$ cat config.mk
export PLATFORM = ihp-sg13g2
export DESIGN_NAME = sfft_r4_quarter_combiner
export DESIGN_NICKNAME = d
export VERILOG_FILES = /design/src/rtl/sfft_r4_pkg.sv /design/src/rtl/sfft_r4_quarter_buf.sv /design/src/rtl/sfft_r4_quarter_combiner.sv
export SDC_FILE = /design/constraint.sdc
export NUM_CORES = 1
export LEC_CHECK = 0
export ABC_AREA = 1
export BUFFER_PORTS_ARGS = -buffer_cell sg13g2_buf_4
export CAP_MARGIN = 10
export CORE_MARGIN = 17
export CORE_UTILIZATION = 40
export DETAILED_ROUTE_END_ITERATION = 6
export GPL_ROUTABILITY_DRIVEN = 0
export HOLD_SLACK_MARGIN = 0.02
export MAX_ROUTING_LAYER = Metal4
export PLACE_DENSITY = 0.64
export SYNTH_ARGS = -nofsm -noshare
export SYNTH_HDL_FRONTEND = slang
export SYNTH_SLANG_ARGS = --single-unit
$ cat constraint.sdc
create_clock -name clk -period 1.42 [get_ports clk]
set_clock_uncertainty 0.05 [all_clocks]
set_input_delay 0.142 -clock clk [delete_from_list [all_inputs] [get_ports clk]]
set_output_delay 0.142 -clock clk [all_outputs]
set_load 0.05 [all_outputs]
$ cat src/rtl/sfft_r4_pkg.sv
// -----------------------------------------------------------------------------
// sfft_r4_pkg
//  Shared definitions for the radix-4 sFFT quarter protocol.
//  - state_t : combiner FSM encoding (FILL while quarters 0..2 are buffered,
//              MERGE while quarter 3 streams through).
//  - Q0..Q3  : quarter identifiers as carried by the 2-bit quarter counter.
//  - qlen/kw : QLEN = NFFT/4 samples per quarter, KW = bin index width,
//              both derived from SIZE_BUFFER = log2(NFFT).
// -----------------------------------------------------------------------------
package sfft_r4_pkg;

   typedef enum logic {
      FILL  = 1'b0,
      MERGE = 1'b1
   } state_t;

   localparam logic [1:0] Q0 = 2'd0;
   localparam logic [1:0] Q1 = 2'd1;
   localparam logic [1:0] Q2 = 2'd2;
   localparam logic [1:0] Q3 = 2'd3;

   function automatic int qlen(input int size_buffer);
      return (1 << size_buffer) / 4;
   endfunction

   function automatic int kw(input int size_buffer);
      return size_buffer - 2;
   endfunction

endpackage

$ cat src/rtl/sfft_r4_quarter_buf.sv
// -----------------------------------------------------------------------------
// sfft_r4_quarter_buf
//  One quarter of sub-FFT output: a DEPTH-entry I/Q register buffer with a
//  single synchronous write port and a combinational read port. Contents are
//  not reset; the combiner only reads entries it has written in this frame.
// Ports
//  clk        in   clock, rising edge
//  wr_en_i    in   write strobe
//  wr_addr_i  in   write bin index
//  wr_di_i    in   write sample, I
//  wr_dq_i    in   write sample, Q
//  rd_addr_i  in   read bin index
//  rd_di_o    out  read sample, I (combinational)
//  rd_dq_o    out  read sample, Q (combinational)
// -----------------------------------------------------------------------------
module sfft_r4_quarter_buf
   import sfft_r4_pkg::*;
#(
   parameter int DEPTH = 2,
   parameter int KW    = 1,
   parameter int W     = 16
) (
   input  logic          clk,
   input  logic          wr_en_i,
   input  logic [KW-1:0] wr_addr_i,
   input  logic [W-1:0]  wr_di_i,
   input  logic [W-1:0]  wr_dq_i,
   input  logic [KW-1:0] rd_addr_i,
   output logic [W-1:0]  rd_di_o,
   output logic [W-1:0]  rd_dq_o
);

   logic [W-1:0] mem_i_q [DEPTH];
   logic [W-1:0] mem_q_q [DEPTH];

   always_ff @(posedge clk) begin
      if (wr_en_i) begin
         mem_i_q[wr_addr_i] <= wr_di_i;
         mem_q_q[wr_addr_i] <= wr_dq_i;
      end
   end

   assign rd_di_o = mem_i_q[rd_addr_i];
   assign rd_dq_o = mem_q_q[rd_addr_i];

endmodule

$ cat src/rtl/sfft_r4_quarter_combiner.sv
// -----------------------------------------------------------------------------
// sfft_r4_quarter_combiner
//  Receive end of the radix-4 quarter protocol. The sub-FFT core delivers four
//  QLEN-point quarters serially (q0, q1, q2, q3). Quarters 0..2 are buffered;
//  while quarter 3 streams in, each incoming q3[k] is registered together with
//  q0[k], q1[k], q2[k] read from the buffers, giving one aligned set per
//  accepted q3 sample with a latency of exactly one cycle. Samples pass
//  bit-exact.
// Parameters
//  SIZE_BUFFER    log2(NFFT), >= 3
//  DATA_FFT_SIZE  width of each I and Q sample
// Ports
//  clk, reset              clock; synchronous active-high reset
//  in_data_i/in_data_q     incoming sample; in_valid/in_ready handshake
//  out_d0_i..out_d3_q      bin k of quarters 0..3, registered
//  out_index               bin index k of the presented set
//  out_valid/out_ready     output handshake; set held until accepted
//  frame_done              high while the k=QLEN-1 set is being accepted
// Build option
//  SFFT_R4_FRAME_SYNC_EN   adds in_sof (forces q0[0]) and sync_err (1-cycle
//                          pulse when in_sof lands mid-frame).
// -----------------------------------------------------------------------------
module sfft_r4_quarter_combiner
   import sfft_r4_pkg::*;
#(
   parameter int SIZE_BUFFER   = 3,
   parameter int DATA_FFT_SIZE = 16
) (
   input  logic                               clk,
   input  logic                               reset,
   input  logic [DATA_FFT_SIZE-1:0]           in_data_i,
   input  logic [DATA_FFT_SIZE-1:0]           in_data_q,
   input  logic                               in_valid,
   output logic                               in_ready,
   output logic [DATA_FFT_SIZE-1:0]           out_d0_i,
   output logic [DATA_FFT_SIZE-1:0]           out_d0_q,
   output logic [DATA_FFT_SIZE-1:0]           out_d1_i,
   output logic [DATA_FFT_SIZE-1:0]           out_d1_q,
   output logic [DATA_FFT_SIZE-1:0]           out_d2_i,
   output logic [DATA_FFT_SIZE-1:0]           out_d2_q,
   output logic [DATA_FFT_SIZE-1:0]           out_d3_i,
   output logic [DATA_FFT_SIZE-1:0]           out_d3_q,
   output logic [SIZE_BUFFER-3:0]             out_index,
   output logic                               out_valid,
   input  logic                               out_ready,
   output logic                               frame_done
`ifdef SFFT_R4_FRAME_SYNC_EN
  ,input  logic                               in_sof
  ,output logic                               sync_err
`endif
);

   localparam int QLEN = qlen(SIZE_BUFFER);
   localparam int KW   = kw(SIZE_BUFFER);
   localparam logic [KW-1:0] K_LAST = KW'(QLEN - 1);

   state_t                   state_q, state_d;
   logic [1:0]               q_cnt_q, q_cnt_d;
   logic [KW-1:0]            k_cnt_q, k_cnt_d;

   logic                     out_valid_q;
   logic [KW-1:0]            out_index_q;
   logic [DATA_FFT_SIZE-1:0] od_i_q [4];
   logic [DATA_FFT_SIZE-1:0] od_q_q [4];

   logic                     xfer;
   logic                     sof_xfer;
   logic                     merge_xfer;
   logic                     k_last;
   logic [2:0]               wr_en;
   logic [KW-1:0]            wr_addr;
   logic [DATA_FFT_SIZE-1:0] rd_i [3];
   logic [DATA_FFT_SIZE-1:0] rd_q [3];

   // FILL always accepts: the output set is registered, so the next frame's
   // q0 writes can overlap a still-held final MERGE set.
   assign in_ready = (state_q == FILL) | !out_valid_q | out_ready;
   assign xfer     = in_valid & in_ready;
   assign k_last   = (k_cnt_q == K_LAST);

`ifdef SFFT_R4_FRAME_SYNC_EN
   assign sof_xfer = xfer & in_sof;
`else
   assign sof_xfer = 1'b0;
`endif

   assign merge_xfer = xfer & !sof_xfer & (state_q == MERGE);

   always_comb begin
      state_d = state_q;
      q_cnt_d = q_cnt_q;
      k_cnt_d = k_cnt_q;
      if (sof_xfer) begin
         // The sof sample itself becomes q0[0]; counting resumes at bin 1.
         k_cnt_d = KW'(1);
         q_cnt_d = Q0;
         state_d = FILL;
      end else if (xfer) begin
         if (k_last) begin
            k_cnt_d = '0;
            q_cnt_d = q_cnt_q + 2'd1;
         end else begin
            k_cnt_d = k_cnt_q + KW'(1);
         end
         if ((state_q == FILL) && (q_cnt_q == Q2) && k_last) begin
            state_d = MERGE;
         end else if ((state_q == MERGE) && k_last) begin
            state_d = FILL;
         end
      end
   end

   always_comb begin
      wr_en = '0;
      for (int n = 0; n < 3; n++) begin
         wr_en[n] = xfer & !sof_xfer & (state_q == FILL) & (q_cnt_q == 2'(n));
      end
      wr_en[0] = wr_en[0] | sof_xfer;
      wr_addr  = sof_xfer ? '0 : k_cnt_q;
   end

   for (genvar g = 0; g < 3; g++) begin : g_buf
      sfft_r4_quarter_buf #(
         .DEPTH (QLEN),
         .KW    (KW),
         .W     (DATA_FFT_SIZE)
      ) u_buf (
         .clk       (clk),
         .wr_en_i   (wr_en[g]),
         .wr_addr_i (wr_addr),
         .wr_di_i   (in_data_i),
         .wr_dq_i   (in_data_q),
         .rd_addr_i (k_cnt_q),
         .rd_di_o   (rd_i[g]),
         .rd_dq_o   (rd_q[g])
      );
   end

   always_ff @(posedge clk) begin
      if (reset) begin
         state_q     <= FILL;
         q_cnt_q     <= Q0;
         k_cnt_q     <= '0;
         out_valid_q <= 1'b0;
         out_index_q <= '0;
         for (int n = 0; n < 4; n++) begin
            od_i_q[n] <= '0;
            od_q_q[n] <= '0;
         end
      end else begin
         state_q <= state_d;
         q_cnt_q <= q_cnt_d;
         k_cnt_q <= k_cnt_d;
         if (merge_xfer) begin
            // q3 goes straight into the output register; it is never buffered.
            out_valid_q <= 1'b1;
            out_index_q <= k_cnt_q;
            for (int n = 0; n < 3; n++) begin
               od_i_q[n] <= rd_i[n];
               od_q_q[n] <= rd_q[n];
            end
            od_i_q[3] <= in_data_i;
            od_q_q[3] <= in_data_q;
         end else if (out_ready) begin
            out_valid_q <= 1'b0;
         end
      end
   end

`ifdef SFFT_R4_FRAME_SYNC_EN
   logic sync_err_q;

   always_ff @(posedge clk) begin
      if (reset) begin
         sync_err_q <= 1'b0;
      end else begin
         sync_err_q <= sof_xfer & ((q_cnt_q != Q0) | (k_cnt_q != '0));
      end
   end

   assign sync_err = sync_err_q;
`endif

   assign out_valid  = out_valid_q;
   assign out_index  = out_index_q;
   assign out_d0_i   = od_i_q[0];
   assign out_d0_q   = od_q_q[0];
   assign out_d1_i   = od_i_q[1];
   assign out_d1_q   = od_q_q[1];
   assign out_d2_i   = od_i_q[2];
   assign out_d2_q   = od_q_q[2];
   assign out_d3_i   = od_i_q[3];
   assign out_d3_q   = od_q_q[3];
   assign frame_done = out_valid_q & out_ready & (out_index_q == K_LAST);

endmodule

==> qor.csv, run 1 <==
metric,value,unit
outcome,completed,
H-tree depth,3,
DRC viols,0,
initial DRC count,384,
mean number of vias per cell,5.02,
1st-pass router iterations,4,
Final min period,1.29,ns
max-fanout violation count,0,
I/O pins,168,
FMAX,0.775,GHz
cell area after synthesis,0.0264,mm^2
TritonCTS Buffers,50,
GRT Residual Overflow,0,
worst vdd rail ir drop,0.0163,V
Die Wd,291,um
CP Data Required Time,1.54,ns
critical path arrival,1.41,ns
number of inserted diodes,0,
Hold WS,0.233,ns
crit path launch type,input pin,
critical path peak fanout,8,
Syn Inst Count,1460,
most frequent cells in the layout,"327 x dfrbpq_1, 327 x tiehi, 257 x o21ai_1",
Cells after DPL,2032,
GRT Total Usage,10.5,%
"Core Util, Final",52.7,%
leakage,2150,nW
CTS Root Cell,buf_8,
remaining antenna violation count,0,
ratio of cells with drive above 1 in the final layout,17.6,%
Tcrit/Tclk final,90.9,%
Vias,10665,
CTS tree,built,
Synth cell types,23,
first-pass GRT wire length,76.7,mm
antenna violations before repair,0,
r2r endpoint,od_q_q[3][12]$_SDFFCE_PN0P_,
largest net degree at the start of global routing,9,
hold path depth,2,
clk buf depth,3,
Final Hold Fails,0,
"Endpoint, Worst Hold",g_buf[1].u_buf.mem_q_q[0][9]$_DFFE_PP_,
Min-Delay Path Class,reg2reg,
die height,291,um
setup violators final,0,
r2r worst-path depth,6,
#FFs+latches synth,327,
row count,67,
PwrDens,760,mW/mm^2
post-CTS setup buffers,0,
endpoint type of the worst setup path,flip-flop,
nets,2156,
clk slew on worst S/H paths,0.03,ns
register area share after synthesis,60.8,%
Least-Margin Pin Slew,0.235,ns
setup ws final,0.130,ns
Hold Crit Start,g_buf[1].u_buf.mem_q_q[0][9]$_DFFE_PP_,
vias in the first global route,11466,
num tapcells,0,
HPWL after DPL,37.6,mm
number of max-slew violations in the final report,0,
Synth Warn #,1,
PortBufs,167,
die area,0.0845,mm^2
WL per Instance,23.0,um
MaxCap Viol Count,0,
Layout Area Growth over Synthesis,29.9,%
Core Box Area,0.0649,mm^2
final wirelength,48.9,mm
WS Path Type,in2reg,
RSZ-0062 raised after global routing,false,
"worst slack, placed",0.166,ns
Slew Limit Headroom,90.6,%
Post-Syn Area per Cell,18.1,um^2
Skew-Pair Late Insertion Delay,0.32,ns
Clock Sinks,327,
TNS Setup,0,ns
Initial Utilization,40.6,%
fin cells,2126,
reg2reg setup slack,0.20,ns
R2R Path Start,state_q$_SDFFE_PP0P_,
-- metrics by stage --
step / cell area (um^2) / power, mW
CTS: 34200 / 26.1
global route: 34200 / 26.9
detailed placement: 31300 / 18.0
global placement: 31300 / 17.9
finish: 34200 / 26.0
floorplan: 28700 / 17.3
-- synth_stat cells --
master    count  area (um^2)
nand2_1     148         1070
o21ai_1     257         2330
buf_16       11          499
buf_1        13         94.3
nor2_1       69          501
inv_1       168          914
inv_2         1         7.26
nand4_1       1         10.9
tiehi         1         7.26
nand3_1       4         36.3
dfrbpq_1    327        16000
nor2b_1      99          898
nand2_2      25          272
buf_8         3         70.8
nor2_2        1         10.9
nand2b_1     20          181
and3_1        1         12.7
a21oi_1     164         1490
nor3_1        1         9.07
nor2b_2       1         12.7
buf_4        31          450
buf_2        37          336
nand2b_2     77         1120
-- critical path, cell delays in order --
cell	delay, ns
dlygate4sd3_1	0.35
buf_4	0.09
inv_2	0.03
nand2_2	0.03
nand3_1	0.14
nor2_2	0.15
buf_8	0.12
buf_1	0.21
nand2_2	0.08
o21ai_1	0.06
-- what timing repair did --
action,CTS,global route
hold buffers,36,0
resized for setup,0,0
hold endpoints to repair,37,0
-- how the worst max path moves through the flow --
stage                                      start  slack, ns                           to  cells after the start
after floorplan           out_valid$_SDFFE_PP0P_       0.09                    flip-flop                      5
after global placement                 out_ready       0.20   od_i_q[1][7]$_SDFFCE_PN0P_                      9
after detailed placement               out_ready       0.17   od_i_q[2][6]$_SDFFCE_PN0P_                      9
after CTS                              out_ready       0.14   od_i_q[2][6]$_SDFFCE_PN0P_                     10
after global routing                   out_ready       0.05   od_i_q[2][6]$_SDFFCE_PN0P_                     10
final                                  out_ready       0.13  od_q_q[3][12]$_SDFFCE_PN0P_                     10
-- report_power, final --
| group | switching [mW] | internal (mW) | total, mW |
|---|---|---|---|
| clock network | 2.72 | 5.35 | 8.07 |
| logic | 1.16 | 1.49 | 2.65 |
| registers | 0.545 | 14.7 | 15.3 |
| total | 4.42 | 21.6 | 26.0 |
-- state kept, by name (all words and copies together), names as in the netlist, named ones only --
register,flops
od_q_q,64
out_index,1
state_q,1
g_buf.u_buf.mem_q_q,96
q_cnt_q,2
out_valid,1
k_cnt_q,1
od_i_q,64
g_buf.u_buf.mem_i_q,96
-- cell families after synthesis --
| kind of cell | synth area share (%) |
|---|---|
| compound gates | 14.5 |
| buf+inv | 9.00 |
| flops | 60.8 |
| other cells | 0.0275 |
| simple gates | 15.7 |
-- metal layers --
layer / wire [um] / up-vias / global-route usage (%)
Metal1: - / 5934 / -
Metal2: 26500 / 4664 / 18.2
Metal3: 22200 / 67 / 12.7
Metal4: 305 / 0 / 0.0253
Metal5: 0 / - / -
-- cell type report --
type                    count  area, um^2
fillers                  3573       30700
tie cells                 327        2370
clock buffers              57        2390
flip-flops and latches    327       16000
repair buffers            377        4570
clock inverters             1        5.44
inverters                 169         922
multi-input cells         868        7960
Power figures use the tool's default switching activity.
==> inputs of run 2 (changes only) <==
- ABC_AREA: 1 -> unset
- CORE_UTILIZATION: 40 -> 55
- PLACE_DENSITY: 0.64 -> 0.82
==> run 2 against run 1 <==
Compared with the run above:
- register-to-register slack got worse by 0.14 ns
- sequential cell count did not move
- clock-buffer cell count did not move
- via count fell by 6.8%
- cell count fell by 16%
- largest power group unchanged
==> qor.csv, run 2 <==
metric,value,unit
max layer used,Metal4,
wire length on Metal4,759,um
clock group share of total power,32.9,%
hold path depth,4,
initial DRC count,472,
Filler cells,1871,
1st-pass router iterations,5,
Psw,3.87,mW
first-pass GRT wire length,77.9,mm
outcome,completed,
die height,252,um
max-fanout violation count,0,
CP Data Required Time,1.57,ns
Min-Delay Path Class,in2reg,
R2R Path Start,k_cnt_q$_SDFFE_PP0P_,
GRT Total Usage,14.3,%
Synth cell types,27,
WL per Instance,28.0,um
Metal2 WL,27.0,mm
#FFs+latches synth,327,
TritonCTS Buffers,50,
CTS tree,built,
Vias,9937,
Cells after DPL,1696,
biggest regs,"g_buf.u_buf.mem_i_q: 96 flops, g_buf.u_buf.mem_q_q: 96 flops",
logic gate share of total power,7.8,%
WS Path Type,reg2reg,
number of inserted diodes,0,
Final Hold Fails,0,
Initial Utilization,55.8,%
TNS Setup,0,ns
placed inst area,0.0313,mm^2
leakage,1080,nW
Syn Inst Count,1164,
GRT Residual Overflow,0,
critical path arrival,1.50,ns
PortBufs,167,
Yosys top cell area share,61.1,%
"worst slack, placed",0.117,ns
H-tree depth,3,
dominant cell by count in the synthesized netlist,dfrbpq_1,
mean number of vias per cell,5.55,
reg2reg setup slack,0.06,ns
Post-Syn Area per Cell,22.5,um^2
remaining antenna violation count,0,
MaxCap Viol Count,0,
Clock Sinks,327,
critical path peak fanout,8,
largest net degree at the start of global routing,9,
Least-Margin Pin Slew,0.283,ns
largest area contributor in the netlist,dfrbpq_1,
r2r worst-path depth,4,
Internal,20.6,mW
post-CTS setup buffers,0,
Metal3 WL post-DR,22.4,mm
fin cells,1789,
final instance area,0.0343,mm^2
Skew-Pair Late Insertion Delay,0.32,ns
Hold Crit Start,out_ready,
RSZ-0062 raised after global routing,false,
Switching Share,15.8,%
Core Box Area,0.0470,mm^2
HPWL after DPL,37.6,mm
row count,57,
number of max-slew violations in the final report,0,
Tcrit/Tclk final,95.5,%
endpoint type of the worst setup path,flip-flop,
sequential power share,59.4,%
worst vdd rail ir drop,0.00923,V
cell area after synthesis,0.0262,mm^2
Layout Area Growth over Synthesis,30.8,%
num tapcells,0,
final wirelength,50.2,mm
antenna violations before repair,0,
clk slew on worst S/H paths,0.03,ns
setup ws final,0.0645,ns
Power Total,24.5,mW
setup violators final,0,
clk buf depth,3,
PwrDens,713,mW/mm^2
vias in the first global route,10653,
nets,1819,
"Endpoint, Worst Hold",state_q$_SDFFE_PP0P_,
Slew Limit Headroom,88.7,%
DRC viols,0,
ratio of cells with drive above 1 in the final layout,16.4,%
Final min period,1.36,ns
Die Wd,252,um
"top cells by area, synth","dfrbpq_1 61%, mux2_1 20%, nand4_1 5.4%, o21ai_1 4.5%, inv_1 2.7%",
commonest cells in the netlist,"327 x dfrbpq_1, 285 x mux2_1, 132 x inv_1",
I/O pins,168,
r2r endpoint,g_buf[2].u_buf.mem_q_q[1][11]$_DFFE_PP_,
FMAX,0.738,GHz
Synth Warn #,1,
Hold WS,0.100,ns
CTS Root Cell,buf_8,
Post-synth top flop,dfrbpq_1,
die area,0.0637,mm^2
register area share after synthesis,61.1,%
"Core Util, Final",73.0,%
crit path launch type,flip-flop,
most frequent cells in the layout,"327 x dfrbpq_1, 327 x tiehi, 285 x mux2_1",
run 2: kinds of logic (layout without fill, tap and decap cells):
group                  count (synthesis)  in the layout  synth area share [%]
AND/OR/NAND/NOR                      151            151                  6.36
multiplexers                         289            289                  20.0
other                                  1            327                0.0277
buffers and inverters                258            557                  7.69
flip-flops                           327            327                  61.1
AO/OA/AOI/OAI                        138            138                  4.80
run 2: cell type report:
type                       instances  area, um^2  share of cell area, %
sequential                       327       16000                   46.7
multi-input combinational        578        8180                   23.9
timing repair buffer             367        4600                   13.4
clock buffer                      57        2390                   6.97
tie                              327        2370                   6.92
inverter                         132         719                   2.10
clock inverter                     1        5.44                 0.0159
run 2: critical path, cell delays in order, from the launching register on:
cell      delay [ns]
dfrbpq_1        0.28
inv_1           0.10
or4_2           0.35
buf_1           0.24
mux2_1          0.20
run 2: what timing repair did:
action	in CTS	in global routing
hold buffers	35	0
hold endpoints to repair	226	0
resized for setup	0	0
run 2: how the worst max path moves through the flow:
stage          slack [ns]  depth (start not counted)                   start                                 endpoint
5_1_grt             0.008                          4    k_cnt_q$_SDFFE_PP0P_  g_buf[2].u_buf.mem_q_q[1][11]$_DFFE_PP_
2_1_floorplan        0.29                          6  out_valid$_SDFFE_PP0P_              od_i_q[3][10]$_SDFFCE_PN0P_
6_report             0.06                          4    k_cnt_q$_SDFFE_PP0P_  g_buf[2].u_buf.mem_q_q[1][11]$_DFFE_PP_
3_3_place_gp         0.15                          4    k_cnt_q$_SDFFE_PP0P_  g_buf[2].u_buf.mem_q_q[1][10]$_DFFE_PP_
4_1_cts              0.07                          4    k_cnt_q$_SDFFE_PP0P_  g_buf[2].u_buf.mem_q_q[1][11]$_DFFE_PP_
3_5_place_dp         0.12                          4    k_cnt_q$_SDFFE_PP0P_  g_buf[2].u_buf.mem_q_q[1][12]$_DFFE_PP_
run 2: power by group through the flow:
stage | Clock [mW] | Sequential (mW) | Combinational, mW
floorplan | 0 | 14.4 | 1.47
global placement | 0 | 14.6 | 1.74
detailed placement | 0 | 14.6 | 1.79
CTS | 8.09 | 14.5 | 1.89
global route | 8.42 | 14.6 | 2.07
finish | 8.04 | 14.5 | 1.90
run 2: metal layers:
layer / vias up / track usage [%]
Metal5: - / -
Metal3: 144 / 16.5
Metal4: 0 / 0
Metal2: 4551 / 25.8
Metal1: 5242 / -
==> inputs of run 3 (changes only) <==
- ABC_AREA: unset -> 1
==> run 3 against run 2 <==
Compared with the run above:
- clock-buffer cell count is the same
- design area is essentially flat
- register-to-register slack gained 0.06 ns
- fmax grew 0.51%
- die area grew 0.44%
- cell count grew 18%
- setup slack gained 0.0069 ns
- routed wire length grew 1.4%
- sequential share of layout area is essentially flat
- clock power is essentially flat
- combinational power grew 45%
==> qor.csv, run 3 (synthesized netlist as in run 1, its figures left out) <==
metric,value,unit
FMAX,0.741,GHz
I/O pins,168,
Min-Delay Path Class,reg2reg,
clk slew on worst S/H paths,0.03,ns
die height,253,um
CTS tree,built,
CP Cell Sequence,"dlygate4sd3_1, buf_4, inv_2, nand2_2, nand3_1, nor2_2, buf_8, buf_8, buf_1, nand2b_2, o21ai_1",
PwrDens,763,mW/mm^2
biggest regs,"g_buf.u_buf.mem_i_q: 96 flops, g_buf.u_buf.mem_q_q: 96 flops",
Max stage delay on crit path,0.35,ns
"worst slack, placed",0.119,ns
CTS Root Cell,buf_8,
Slew Limit Headroom,87.3,%
largest net degree at the start of global routing,9,
setup ws final,0.0714,ns
RSZ-0062 raised after global routing,false,
critical path arrival,1.46,ns
antenna violations before repair,0,
placed inst area,0.0313,mm^2
Initial Utilization,56.0,%
Metal2 WL,28.8,mm
Worst path slowest cell,dlygate4sd3_1,
fin cells,2116,
crit path launch type,input pin,
most frequent cells in the layout,"327 x tiehi, 326 x dfrbpq_1, 257 x o21ai_1",
Tcrit/Tclk final,95.0,%
TritonCTS Buffers,50,
GRT Total Usage,14.4,%
Power Total,26.1,mW
Die Wd,253,um
Clock Sinks,327,
Least-Margin Pin Slew,0.318,ns
PortBufs,167,
Metal3 WL post-DR,20.9,mm
HPWL after DPL,37.6,mm
Final Hold Fails,0,
vias in the first global route,11691,
Layout Area Growth over Synthesis,30.0,%
1st-pass router iterations,5,
Final min period,1.35,ns
ratio of cells with drive above 1 in the final layout,18.0,%
MaxCap Viol Count,0,
Vias,11111,
critical path peak fanout,8,
GRT Residual Overflow,0,
final wirelength,50.9,mm
row count,57,
num tapcells,0,
worst vdd rail ir drop,0.0252,V
nets,2146,
die area,0.0640,mm^2
"commonest non-fill, non-tap cell in the layout",tiehi,
clk buf depth,3,
TNS Setup,0,ns
wire length on Metal4,1.20,mm
"Top cell by count, worst path",buf_8,
outcome,completed,
H-tree depth,3,
number of max-slew violations in the final report,0,
DRC viols,0,
number of inserted diodes,0,
Filler cells,2033,
remaining antenna violation count,0,
first-pass GRT wire length,79.9,mm
Core Box Area,0.0471,mm^2
initial DRC count,642,
max-fanout violation count,0,
CP Data Required Time,1.54,ns
WL per Instance,24.0,um
final instance area,0.0343,mm^2
leakage,1060,nW
Skew-Pair Late Insertion Delay,0.32,ns
Cells after DPL,2022,
WS Path Type,in2reg,
setup violators final,0,
endpoint type of the worst setup path,flip-flop,
mean number of vias per cell,5.25,
run 3: cell count changes in the layout (fill, tap and decap cells not counted), sizes merged, moves of 37 or more:
cell,change
mux2,-289
nor2,+68
nor2b,+98
inv,+37
nand2b,+93
o21ai,+126
nand4,-128
a21oi,+159
nand2,+171
run 3: final timing paths:
check                           slack (ns)                                     from  cells past startpoint                                      end
worst max-delay path                  0.07                                out_ready                     11               od_q_q[1][0]$_SDFFCE_PN0P_
worst max register to register        0.12                     state_q$_SDFFE_PP0P_                      7   g_buf[0].u_buf.mem_i_q[1][6]$_DFFE_PP_
worst min-delay path                  0.23  g_buf[2].u_buf.mem_q_q[0][12]$_DFFE_PP_                      2  g_buf[2].u_buf.mem_q_q[0][12]$_DFFE_PP_
worst min register to register        0.23  g_buf[2].u_buf.mem_q_q[0][12]$_DFFE_PP_                      2  g_buf[2].u_buf.mem_q_q[0][12]$_DFFE_PP_
run 3: report_power, final:
group | switching (mW) | internal (mW)
logic | 1.25 | 1.50
clock network | 2.71 | 5.35
registers | 0.588 | 14.7
total | 4.55 | 21.6
run 3: cell type report:
type | count | area [um^2] | share of cell area, %
tie | 327 | 2370 | 6.93
inverter | 169 | 922 | 2.69
clock inverter | 1 | 5.44 | 0.0159
timing repair buffer | 367 | 4580 | 13.4
sequential | 327 | 16000 | 46.8
multi-input combinational | 868 | 7960 | 23.2
clock buffer | 57 | 2390 | 6.97
run 3: repair_timing:
item,CTS,global route
gates resized for setup,0,3
setup buffers,0,0
hold endpoints to repair,36,0
setup endpoints to repair,0,6
hold buffers,36,0
run 3: layer usage:
metal | up-vias | share of wire [%] | GRT usage, %
Metal5 | - | 0 | -
Metal4 | 0 | 2.4 | 0.223
Metal3 | 214 | 41 | 15.5
Metal2 | 5003 | 57 | 27.3
Metal1 | 5894 | - | -
run 3: metrics by stage:
step / util [%] / hold slack [ns]
final: 72.8 / 0.234
after global routing: 72.8 / 0.246
after CTS: 72.8 / 0.237
after detailed placement: 66.4 / 0.229
after global placement: 66.4 / 0.225
after floorplan: - / 0.145
run 3: worst max-delay path: cells and delay by family:
family          cells  cell delay, ns
compound gates      1            0.06
buf+inv             6            0.84
simple gates        4            0.40
